===== config.mk =====
export PLATFORM = ihp-sg13g2
export DESIGN_NAME = pipe_pclk_rate_ctrl_flat
export DESIGN_NICKNAME = d
export VERILOG_FILES = /design/src/rtl/pipe_pclk_rate_ctrl_if.sv /design/src/rtl/pipe_pclk_rate_ctrl.sv /design/src/flat_wrapper.sv
export SDC_FILE = /design/constraint.sdc
export NUM_CORES = 1
export LEC_CHECK = 0
export ABC_AREA = 1
export BUFFER_PORTS_ARGS = -buffer_cell sg13g2_buf_2
export CAP_MARGIN = 40
export CORE_AREA = 24 24 103 106
export CTS_BUF_LIST = sg13g2_buf_16
export CTS_CLUSTER_DIAMETER = 120
export CTS_CLUSTER_SIZE = 7
export DETAILED_ROUTE_END_ITERATION = 10
export DIE_AREA = 0 0 127 130
export GPL_ROUTABILITY_DRIVEN = 0
export GPL_TIMING_DRIVEN = 0
export PLACE_DENSITY_LB_ADDON = 0.12
export SKIP_CTS_REPAIR_TIMING = 1
export SLEW_MARGIN = 30
export SYNTH_ARGS = -nofsm -noshare
export SYNTH_HDL_FRONTEND = slang
export SYNTH_SLANG_ARGS = --single-unit

===== constraint.sdc =====
create_clock -name pclk_250mhz -period 1.4 [get_ports pclk_250mhz]
set_input_delay 0.14 -clock pclk_250mhz [delete_from_list [all_inputs] [get_ports pclk_250mhz]]
set_output_delay 0.14 -clock pclk_250mhz [all_outputs]
set_load 0.05 [all_outputs]

===== src/rtl/pipe_pclk_rate_ctrl_if.sv =====
// Rate request and clock-enable status bundle for the PIPE rate controller.
interface pipe_pclk_rate_ctrl_if;
   logic [1:0] rate_req;
   logic       pclk_en;
   logic [1:0] rate_cur;
   logic       phystatus;
   logic       busy;
   logic       rate_err;

   modport master (
      output rate_req,
      input  pclk_en,
      input  rate_cur,
      input  phystatus,
      input  busy,
      input  rate_err
   );

   modport slave (
      input  rate_req,
      output pclk_en,
      output rate_cur,
      output phystatus,
      output busy,
      output rate_err
   );
endinterface


===== src/rtl/pipe_pclk_rate_ctrl.sv =====
// PIPE rate controller: divides the 250 MHz clock into a per-rate enable strobe
// and sequences rate changes through a strobe-free settle window.
module pipe_pclk_rate_ctrl #(
   parameter int unsigned SETTLE_CYCLES = 8
) (
   input logic                   pclk_250mhz,
   input logic                   rst_n,
   pipe_pclk_rate_ctrl_if.slave  bus
);

   localparam int unsigned SETTLE_W = 8;
   localparam int unsigned RATE_W   = 2;
   localparam int unsigned DIV_W    = 2;

   localparam logic [RATE_W-1:0]   RATE_62M5   = 2'b00;
   localparam logic [RATE_W-1:0]   RATE_125M   = 2'b01;
   localparam logic [RATE_W-1:0]   RATE_RSVD   = 2'b11;
   localparam logic [SETTLE_W-1:0] SETTLE_LAST = SETTLE_W'(SETTLE_CYCLES - 1);

   typedef enum logic [1:0] {
      ST_RUN,
      ST_DRAIN,
      ST_SWITCH,
      ST_RESUME
   } state_t;

   state_t              state_q,     state_nxt;
   logic [DIV_W-1:0]    div_q,       div_nxt;
   logic [SETTLE_W-1:0] settle_q,    settle_nxt;
   logic [RATE_W-1:0]   tgt_q,       tgt_nxt;
   logic [RATE_W-1:0]   rate_cur_q,  rate_cur_nxt;
   logic                pclk_en_q,   pclk_en_nxt;
   logic                phystatus_q, phystatus_nxt;
   logic                busy_q,      busy_nxt;
   logic                rate_err_q,  rate_err_nxt;

   logic [DIV_W-1:0]    div_max_c;
   logic                div_wrap_c;
   logic                req_valid_c;

   // Terminal count of the divider for the rate currently in effect
   always_comb begin
      case (rate_cur_q)
         RATE_62M5: div_max_c = DIV_W'(3);
         RATE_125M: div_max_c = DIV_W'(1);
         default:   div_max_c = DIV_W'(0);
      endcase
   end

   assign div_wrap_c  = (div_q == div_max_c);
   assign req_valid_c = (bus.rate_req != RATE_RSVD) && (bus.rate_req != rate_cur_q);

   always_ff @(posedge pclk_250mhz or negedge rst_n) begin
      if (!rst_n) begin
         state_q     <= ST_RUN;
         div_q       <= '0;
         settle_q    <= '0;
         tgt_q       <= RATE_62M5;
         rate_cur_q  <= RATE_62M5;
         pclk_en_q   <= 1'b0;
         phystatus_q <= 1'b0;
         busy_q      <= 1'b0;
         rate_err_q  <= 1'b0;
      end else begin
         state_q     <= state_nxt;
         div_q       <= div_nxt;
         settle_q    <= settle_nxt;
         tgt_q       <= tgt_nxt;
         rate_cur_q  <= rate_cur_nxt;
         pclk_en_q   <= pclk_en_nxt;
         phystatus_q <= phystatus_nxt;
         busy_q      <= busy_nxt;
         rate_err_q  <= rate_err_nxt;
      end
   end

   always_comb begin
      state_nxt     = state_q;
      div_nxt       = div_q;
      settle_nxt    = settle_q;
      tgt_nxt       = tgt_q;
      rate_cur_nxt  = rate_cur_q;
      pclk_en_nxt   = 1'b0;
      phystatus_nxt = 1'b0;
      busy_nxt      = busy_q;
      rate_err_nxt  = (bus.rate_req == RATE_RSVD);

      case (state_q)
         ST_RUN: begin
            if (req_valid_c) begin
               // Accept edge: strobe is suppressed from here until the new rate's first wrap
               state_nxt  = ST_DRAIN;
               tgt_nxt    = bus.rate_req;
               busy_nxt   = 1'b1;
               settle_nxt = '0;
            end else begin
               busy_nxt    = 1'b0;
               pclk_en_nxt = div_wrap_c;
               div_nxt     = div_wrap_c ? DIV_W'(0) : DIV_W'(div_q + DIV_W'(1));
            end
         end
         ST_DRAIN: begin
            settle_nxt = SETTLE_W'(settle_q + SETTLE_W'(1));
            if (settle_q == SETTLE_LAST) begin
               state_nxt = ST_SWITCH;
            end
         end
         ST_SWITCH: begin
            rate_cur_nxt = tgt_q;
            div_nxt      = '0;
            state_nxt    = ST_RESUME;
         end
         ST_RESUME: begin
            pclk_en_nxt = div_wrap_c;
            div_nxt     = div_wrap_c ? DIV_W'(0) : DIV_W'(div_q + DIV_W'(1));
            if (div_wrap_c) begin
               phystatus_nxt = 1'b1;
               state_nxt     = ST_RUN;
            end
         end
         default: begin
            state_nxt = ST_RUN;
         end
      endcase
   end

   assign bus.pclk_en   = pclk_en_q;
   assign bus.rate_cur  = rate_cur_q;
   assign bus.phystatus = phystatus_q;
   assign bus.busy      = busy_q;
   assign bus.rate_err  = rate_err_q;

endmodule


===== src/flat_wrapper.sv =====
// flat-port wrapper written by rule: the top's interface ports become plain ports
module pipe_pclk_rate_ctrl_flat 
#(
   parameter int unsigned SETTLE_CYCLES = 8
)
  (pclk_250mhz, rst_n, bus_rate_req, bus_pclk_en, bus_rate_cur, bus_phystatus, bus_busy, bus_rate_err);
  pipe_pclk_rate_ctrl_if bus_i ();
  input logic pclk_250mhz;
  input logic rst_n;
  input wire logic [$bits(bus_i.rate_req)-1:0] bus_rate_req;
  output wire logic [$bits(bus_i.pclk_en)-1:0] bus_pclk_en;
  output wire logic [$bits(bus_i.rate_cur)-1:0] bus_rate_cur;
  output wire logic [$bits(bus_i.phystatus)-1:0] bus_phystatus;
  output wire logic [$bits(bus_i.busy)-1:0] bus_busy;
  output wire logic [$bits(bus_i.rate_err)-1:0] bus_rate_err;
  assign bus_i.rate_req = bus_rate_req;
  assign bus_pclk_en = bus_i.pclk_en;
  assign bus_rate_cur = bus_i.rate_cur;
  assign bus_phystatus = bus_i.phystatus;
  assign bus_busy = bus_i.busy;
  assign bus_rate_err = bus_i.rate_err;
  pipe_pclk_rate_ctrl #(.SETTLE_CYCLES(SETTLE_CYCLES)) u_core (.pclk_250mhz(pclk_250mhz), .rst_n(rst_n), .bus(bus_i));
endmodule

; ---- Word-level counts from Yosys, hierarchy flattened
; Cells that the tools add are included.
[classes]
add_sub_neg = 2
n_eq_ne = 13
n_mux = 15
reduce_logical = 9
[op_table]
columns = operator, n
row1 = 8-bit case mux with 2 select lines, 1
row2 = 2-bit two-way mux, 5
row3 = "8-bit by 1-bit adder with 8-bit output, second input constant", 1
row4 = "8-bit by 3-bit == test with 1-bit output, second input constant", 1
row5 = 8-bit two-way mux, 1
row6 = 2-bit case mux with 4 select lines, 1
row7 = "2-bit == test, second input constant", 3
row8 = "2-bit by 1-bit != test with 1-bit output, second input constant", 3
row9 = 2-bit case mux with 3 select lines, 1
row10 = 2-bit AND reduction, 3
row11 = "2-bit by 1-bit == test with 1-bit output, second input constant", 2
row12 = 2-bit zero test, 2
row13 = 1-bit two-way mux, 4
row14 = "2-bit != test, second input constant", 2
row15 = 2-bit case mux with 2 select lines, 1
row16 = 3-bit AND reduction, 1
row17 = 3-bit nonzero test, 1
row18 = "2-bit by 1-bit adder with 2-bit output, second input constant", 1
row19 = 2-bit == test, 1
row20 = 2-bit != test, 1
row21 = 1-bit case mux with 2 select lines, 1
row22 = 2-bit nonzero test, 1
row23 = 1-bit logical AND, 1
[word_totals]
register_bits = 20
inputBits = 4

; ---- Longest topological paths before layout
; Gate-level depths: netlist of the first run.
[depth]
ltp_word = 6
ltp_mapped = 9
ltp_nobuf = 9

; ---- Least setup slack after synthesis of the first run
; Ideal clock, no wire load.
[synth_timing]
path_type = register to register
startpoint = reg u_core.rate_cur_q[1], in the netlist u_core.bus.rate_cur[1]
endpoint = reg u_core.div_q[0]
arrival_ns = 0.837
setup_slack_ns = 0.443
path_stages_with_launch = 10
cell_sequence = dfrbpq_1 inv_1 nand2_1 nand2_1 nand2_1 nand2_1 nor2b_1 nor2_1 nand2_1 nand2_1
[synth_via]
elab_chain_len = 6
word_cells_on_any_way = 11
classes_between = 4 x eq/ne / 4 x mux / 3 x reduce/logical
[synth_lines]
columns = item, line
row1 = from (decl), pipe_pclk_rate_ctrl.sv:31  ; logic [RATE_W-1:0] rate_cur_q, rate_cur_nxt;
row2 = from (signal assigned), pipe_pclk_rate_ctrl.sv:69  ; rate_cur_q <= rate_cur_nxt;
row3 = 2-bit by 1-bit == test with 1-bit output or 2-bit zero test (tied branches), pipe_pclk_rate_ctrl.sv:43  ; case (rate_cur_q)
row4 = 2-bit case mux with 2 select lines, pipe_pclk_rate_ctrl.sv:43
row5 = 2-bit == test, pipe_pclk_rate_ctrl.sv:50  ; assign div_wrap_c = (div_q == div_max_c);
row6 = 2-bit two-way mux, "pipe_pclk_rate_ctrl.sv:99, pipe_pclk_rate_ctrl.sv:115"
row7 = 2-bit two-way mux, pipe_pclk_rate_ctrl.sv:90  ; if (req_valid_c) begin
row8 = 2-bit case mux with 3 select lines, pipe_pclk_rate_ctrl.sv:88  ; case (state_q)
row9 = to (signal assigned), pipe_pclk_rate_ctrl.sv:66  ; div_q <= div_nxt;
row10 = to (decl), pipe_pclk_rate_ctrl.sv:28  ; logic [DIV_W-1:0] div_q, div_nxt;
; Parallel ways exist; a longest one is shown, timed or not. The select of a mux whose other input is x is not followed.
; A chain may end at the register's enable or synchronous reset.

; ---- Worst setup path after layout of the first run
[layout_timing]
startpoint = reg u_core.state_q[1]
endpoint = reg u_core.state_q[1]
[layout_via]
elab_chain_len = 3
word_cells_on_any_way = 9
classes_between = 6 x eq/ne / 1 x mux / 2 x reduce/logical
[layout_lines]
columns = item, line
row1 = from (decl), pipe_pclk_rate_ctrl.sv:27  ; state_t state_q, state_nxt;
row2 = from (signal assigned), pipe_pclk_rate_ctrl.sv:65  ; state_q <= state_nxt;
row3 = 2-bit == test (tied with other cells), pipe_pclk_rate_ctrl.sv:88
row4 = 2-bit by 1-bit != test with 1-bit output (no source line), n/a
row5 = 3-bit AND reduction (no source line), n/a
; Parallel ways exist; a longest one is shown, timed or not.

==> impl_metrics.tcl, run 1 <==
set metrics [dict create \
    min_to "u_core.bus.rate_err" \
    rsz0062_at_grt "no" \
    dieArea_sq_um 16500 \
    ys_ff_latch 20 \
    track_usage_pct 2.70 \
    initial_core_util_pct 29.0 \
    hpwlAfterDp_mm 2.23 \
    max_freq_mhz 1040 \
    ys_seq_area_share_pct 54.1 \
    cts_root_buf "buf_16" \
    final_hold_viol_count 0 \
    drt-metal2-wl_mm 1.57 \
    tap_cells 0 \
    dp_slack_ps 444 \
    final_net_count 147 \
    gr-total-overflow 0 \
    regArea_sq_um 980 \
    synth.distinct_cells 18 \
    worst_path_max_delay_cell "dfrbpq_1" \
    rows 21 \
    multi_input_area_sq_um 735 \
    reg2reg_from "u_core.state_q[1]" \
    drtIter0Drc 18 \
    wirelength_mm 2.88 \
    cp_top_family "simple AND/OR/NAND/NOR gates" \
    nFillCells 420 \
    ys.flop_type "dfrbpq_1" \
    crit_type "reg2reg" \
    synth_area_per_cell_sq_um 14.7 \
    worst_pin_slew_ps 231 \
    power_mw 2.44 \
    grt_max_degree 9 \
    num_vias 768 \
    cts_made_buffers 5 \
    ant_nets 0 \
    hold_path.startpoint "bus_rate_req[0]" \
    maxCapViolations 0 \
    placedCellCount 136 \
    synth_nets 127 \
    drv_fanout 0 \
    end_kind "register" \
    yosysTopAreaCell "dfrbpq_1" \
    drt_first_pass_iters 4 \
    drc 0 \
    final.min_clock_period_ps 958 \
    die_height_um 130 \
    clkTransAtPathRegs_ps 20 \
    clk_path_buf_depth 2 \
    slew_headroom_pct 90.8 \
    boundaryPins 10 \
    crit_chain "nor2_2 > buf_1 > inv_1 > nor4_2 > nand2b_1" \
    core-area_sq_um 6250 \
    wl_metal3_mm 1.27 \
    port_buffers 9 \
    antenna_found_initial 0 \
    fin_skew_ps 1.09 \
    yosysMostFrequentCell "nand2_1" \
    finalCritPeriodShare_pct 68.4 \
    r2r-end "u_core.state_q[1]" \
    setup_violations 0 \
    reg2reg_slack_ps 440 \
    max_stage_delay_ps 220 \
    worst-path-buf-inv 2 \
    crit_fanout 8 \
    drive_gt1_share_pct 15.6 \
    syn_inst 123 \
    slew_viol_final 0 \
    whs_path_depth 3 \
    post-route-util_pct 34.4 \
    placed_area_sq_um 1920 \
    reg2reg_depth 5 \
    h-tree-depth 2 \
    wl_per_cell_um 20.4 \
    fin_tns_setup_ps 0 \
    fp.dieW_um 127 \
    layout.cells.non_filler 141 \
    worst_slack_ps 442 \
    fin_hold_ws_ps 167 \
    yosys-top-cells-count "41 x nand2_1, 20 x dfrbpq_1, 15 x inv_1" \
    synth_top_area_share_pct 54.1 \
    power_density_nw_per_um2 1140 \
    drt-vias-per-instance 5.45 \
    route.metal4.wl_um 42 \
    diodes 0 \
    startpoint_type "register" \
    syn_to_final_growth_pct 18.6 \
    peakVddDrop_v 0.00437 \
    critical_path_arrival_ps 970 \
    power_leakage_nw 267 \
    yosys-top-cells-area "dfrbpq_1 54%, nand2_1 16%, nand3_1 5.0%" \
    hp-class "in2reg" \
    cts_num_sinks 20 \
    status "complete, no violations" \
    grt_pass1_vias 799 \
    cts_tree "done" \
    grt_pass1_wl_mm 4.79 \
    insertion_delay_ps 130 \
    synth_warnings 1 \
    synth_area_sq_um 1810 \
    fin_area_sq_um 2150 \
    crit_required_ps 1420 \
]
cell families (layout without fill, tap and decap cells):
group	Yosys count	count (layout)	share of synthesized area (%)
AO/OA/AOI/OAI	10	10	5.01
XOR/XNOR	3	3	2.40
buffers and inverters	17	35	5.31
flip-flops	20	20	54.1
AND/OR/NAND/NOR	73	73	33.2
tightest hold or removal path: cells and delay by family:
family	cells	cell delay, ps
buffers and inverters	2	100
and+or+nand+nor	1	30
sequential cells by signal, summed over array words and instances (netlist names):
register	count
u_core.bus.phystatus	1
u_core.state_q	2
u_core.bus.pclk_en	1
u_core.bus.rate_cur	2
u_core.div_q	2
u_core.settle_q	8
u_core.bus.busy	1
u_core.bus.rate_err	1
u_core.tgt_q	2
layout by cell type, fill, tap and decap left out, drive strengths merged:
master,count
nand2,44
dfrbpq,20
buf,18
inv,17
nor2,11
nand3,10
a21oi,5
o21ai,5
xnor2,2
nand4,2
nand2b,2
nor3,2
xor2,1
nor2b,1
nor4,1
how the worst max path moves through the flow:
stage / slack (ps) / start / cells after the start / to
finish: 440 / u_core.state_q[1] / 5 / u_core.state_q[1]
global route: 330 / u_core.settle_q[0] / 6 / u_core.settle_q[7]
CTS: 430 / u_core.state_q[1] / 5 / u_core.state_q[1]
detailed placement: 440 / u_core.state_q[1] / 5 / u_core.div_q[1]
global placement: 440 / u_core.state_q[1] / 5 / u_core.settle_q[6]
floorplan: 440 / u_core.bus.rate_cur[1] / 9 / u_core.div_q[0]
power breakdown:
part,switching (mW),internal [mW]
clock network,0.180,0.519
logic,0.370,0.206
registers,0.105,1.06
layer usage:
layer | vias to the layer above | global-route usage [%] | part of all wire (%)
Metal1 | 441 | - | -
Metal2 | 323 | 6.53 | 55
Metal3 | 4 | 4.44 | 44
Metal4 | 0 | 0 | 1.5
Metal5 | - | 0 | 0
layout make-up:
class / instances / share of cell area, %
inverters: 17 / 4.48
multi-input cells: 86 / 34.2
clock buffers: 5 / 10.6
flip-flops and latches: 20 / 45.6
repair buffers: 13 / 5.15
(Power assumes the default switching activity.)
==> run 2, diff against run 1 <==
clock period = 0.97 ns   (was 1.4 ns; I/O delays follow)
==> impl_metrics.tcl, run 2 (synthesis results as in run 1) <==
set metrics [dict create \
    crit_type "reg2reg" \
    max_freq_mhz 1120 \
    port_buffers 9 \
    swShare_pct 28.5 \
    diodes 0 \
    layout.cells.non_filler 152 \
    setup_violations 0 \
    reg2reg_from "u_core.settle_q[1]" \
    core-area_sq_um 6250 \
    regMostFlops "u_core.settle_q" \
    grt_pass1_vias 799 \
    dieArea_sq_um 16500 \
    grt_max_degree 9 \
    seqPwrFrac_pct 45.1 \
    wirelength_mm 3.03 \
    antenna_found_initial 0 \
    cts_tree "done" \
    initial_core_util_pct 29.0 \
    status "complete, no violations" \
    largest_reg_flops 8 \
    p_switching_mw 1.09 \
    drt-vias-per-instance 5.41 \
    final_cell_mix "33 x nand2_1, 15 x dfrbpq_1, 14 x buf_1" \
    route.metal4.wl_um 47 \
    critical_path_arrival_ps 910 \
    boundaryPins 10 \
    grt_pass1_wl_mm 4.79 \
    cts_num_sinks 20 \
    setup.worst_path.start "u_core.settle_q[1]" \
    final_hold_viol_count 0 \
    placedCellCount 136 \
    worst-path-buf-inv 0 \
    fin_tns_setup_ps 0 \
    peakVddDrop_v 0.0134 \
    hold_path.startpoint "bus_rate_req[0]" \
    cp_top_family "simple AND/OR/NAND/NOR gates" \
    h-tree-depth 2 \
    drtIter0Drc 23 \
    drt-metal2-wl_mm 1.67 \
    tap_cells 0 \
    insertion_delay_ps 130 \
    maxCapViolations 0 \
    fin_skew_ps 0.804 \
    final.min_clock_period_ps 891 \
    rsz0062_at_grt "yes" \
    clkPwrFrac_pct 26.2 \
    num_vias 822 \
    syn_to_final_growth_pct 26.2 \
    worst_path_max_delay_cell "dfrbpq_2" \
    post-route-util_pct 36.6 \
    power_leakage_nw 259 \
    power_density_nw_per_um2 1680 \
    hpwlAfterDp_mm 2.23 \
    crit_chain "nand2_2 > nor3_2 > nand3_1 > nor2_1 > nand3_1 > nand2_1" \
    drt_first_pass_iters 4 \
    internal_power_mw 2.74 \
    slew_headroom_pct 90.9 \
    rows 21 \
    clkTransAtPathRegs_ps 20 \
    die_height_um 130 \
    crit_fanout 4 \
    crit_path_frequent_cell "nand3_1" \
    drc 0 \
    startpoint_type "register" \
    comb_power_share_pct 28.7 \
    track_usage_pct 2.70 \
    hp-class "in2reg" \
    cts_root_buf "buf_16" \
    crit_required_ps 990 \
    worst_pin_slew_ps 228 \
    gr-total-overflow 0 \
    power_mw 3.83 \
    cts_made_buffers 5 \
    finalCritPeriodShare_pct 91.9 \
    slew_viol_final 0 \
    final_net_count 158 \
    end_kind "register" \
    drive_gt1_share_pct 26.3 \
    max_stage_delay_ps 190 \
    layout_commonest_cell "nand2_1" \
    clk_path_buf_depth 2 \
    wl_metal3_mm 1.32 \
    wl_per_cell_um 20.0 \
    drv_fanout 0 \
    fp.dieW_um 127 \
    ant_nets 0 \
]
[run 2: path summary, 6_finish.rpt]
path / endpoint / slack (ps) / depth (start not counted)
max in group asynchronous: u_core.div_q[1] / 330 / 3
hold reg to reg: u_core.settle_q[3] / 290 / 2
setup reg to reg: u_core.settle_q[7] / 80 / 6
min in group asynchronous: u_core.state_q[1] / 340 / 2
setup / recovery: u_core.settle_q[7] / 80 / 6
hold / removal: u_core.bus.rate_err / 120 / 3
[run 2: per-layer routing]
layer / share of wire, % / GRT usage [%] / vias up
Metal5: 0 / 0 / -
Metal4: 1.5 / 0 / 0
Metal3: 43 / 4.44 / 6
Metal2: 55 / 6.53 / 353
Metal1: - / - / 463
[run 2: power groups by stage]
stage	logic (mW)	registers, mW	clock network, mW
2_1_floorplan	0.510	1.79	0
3_3_place_gp	0.831	1.69	0
3_5_place_dp	0.850	1.69	0
4_1_cts	0.854	1.69	1.02
5_1_grt	1.25	1.76	1.05
6_report	1.10	1.73	1.01
[run 2: area by class of cell]
cell class	instances	area, sq um
multi-input cells	86	771
inverters	17	99.8
fillers	415	3960
clock buffers	5	227
flip-flops and latches	20	989
repair buffers	24	198
[run 2: worst reg2reg max path, stage delays in order, from the launching register on]
cell and delay [ps]:
dfrbpq_2 190, nand2_2 70, nor3_2 150, nand3_1 160
nor2_1 90, nand3_1 80, nand2_1 40
[run 2: per-stage QoR]
step	hold WS, ps	worst slack [ps]	cell area, sq um
global placement	259	14.7	1890
global route	119	-21.2	2280
detailed placement	259	13.6	1920
floorplan	176	13.4	1810
finish	124	78.7	2280
CTS	112	4.29	2150
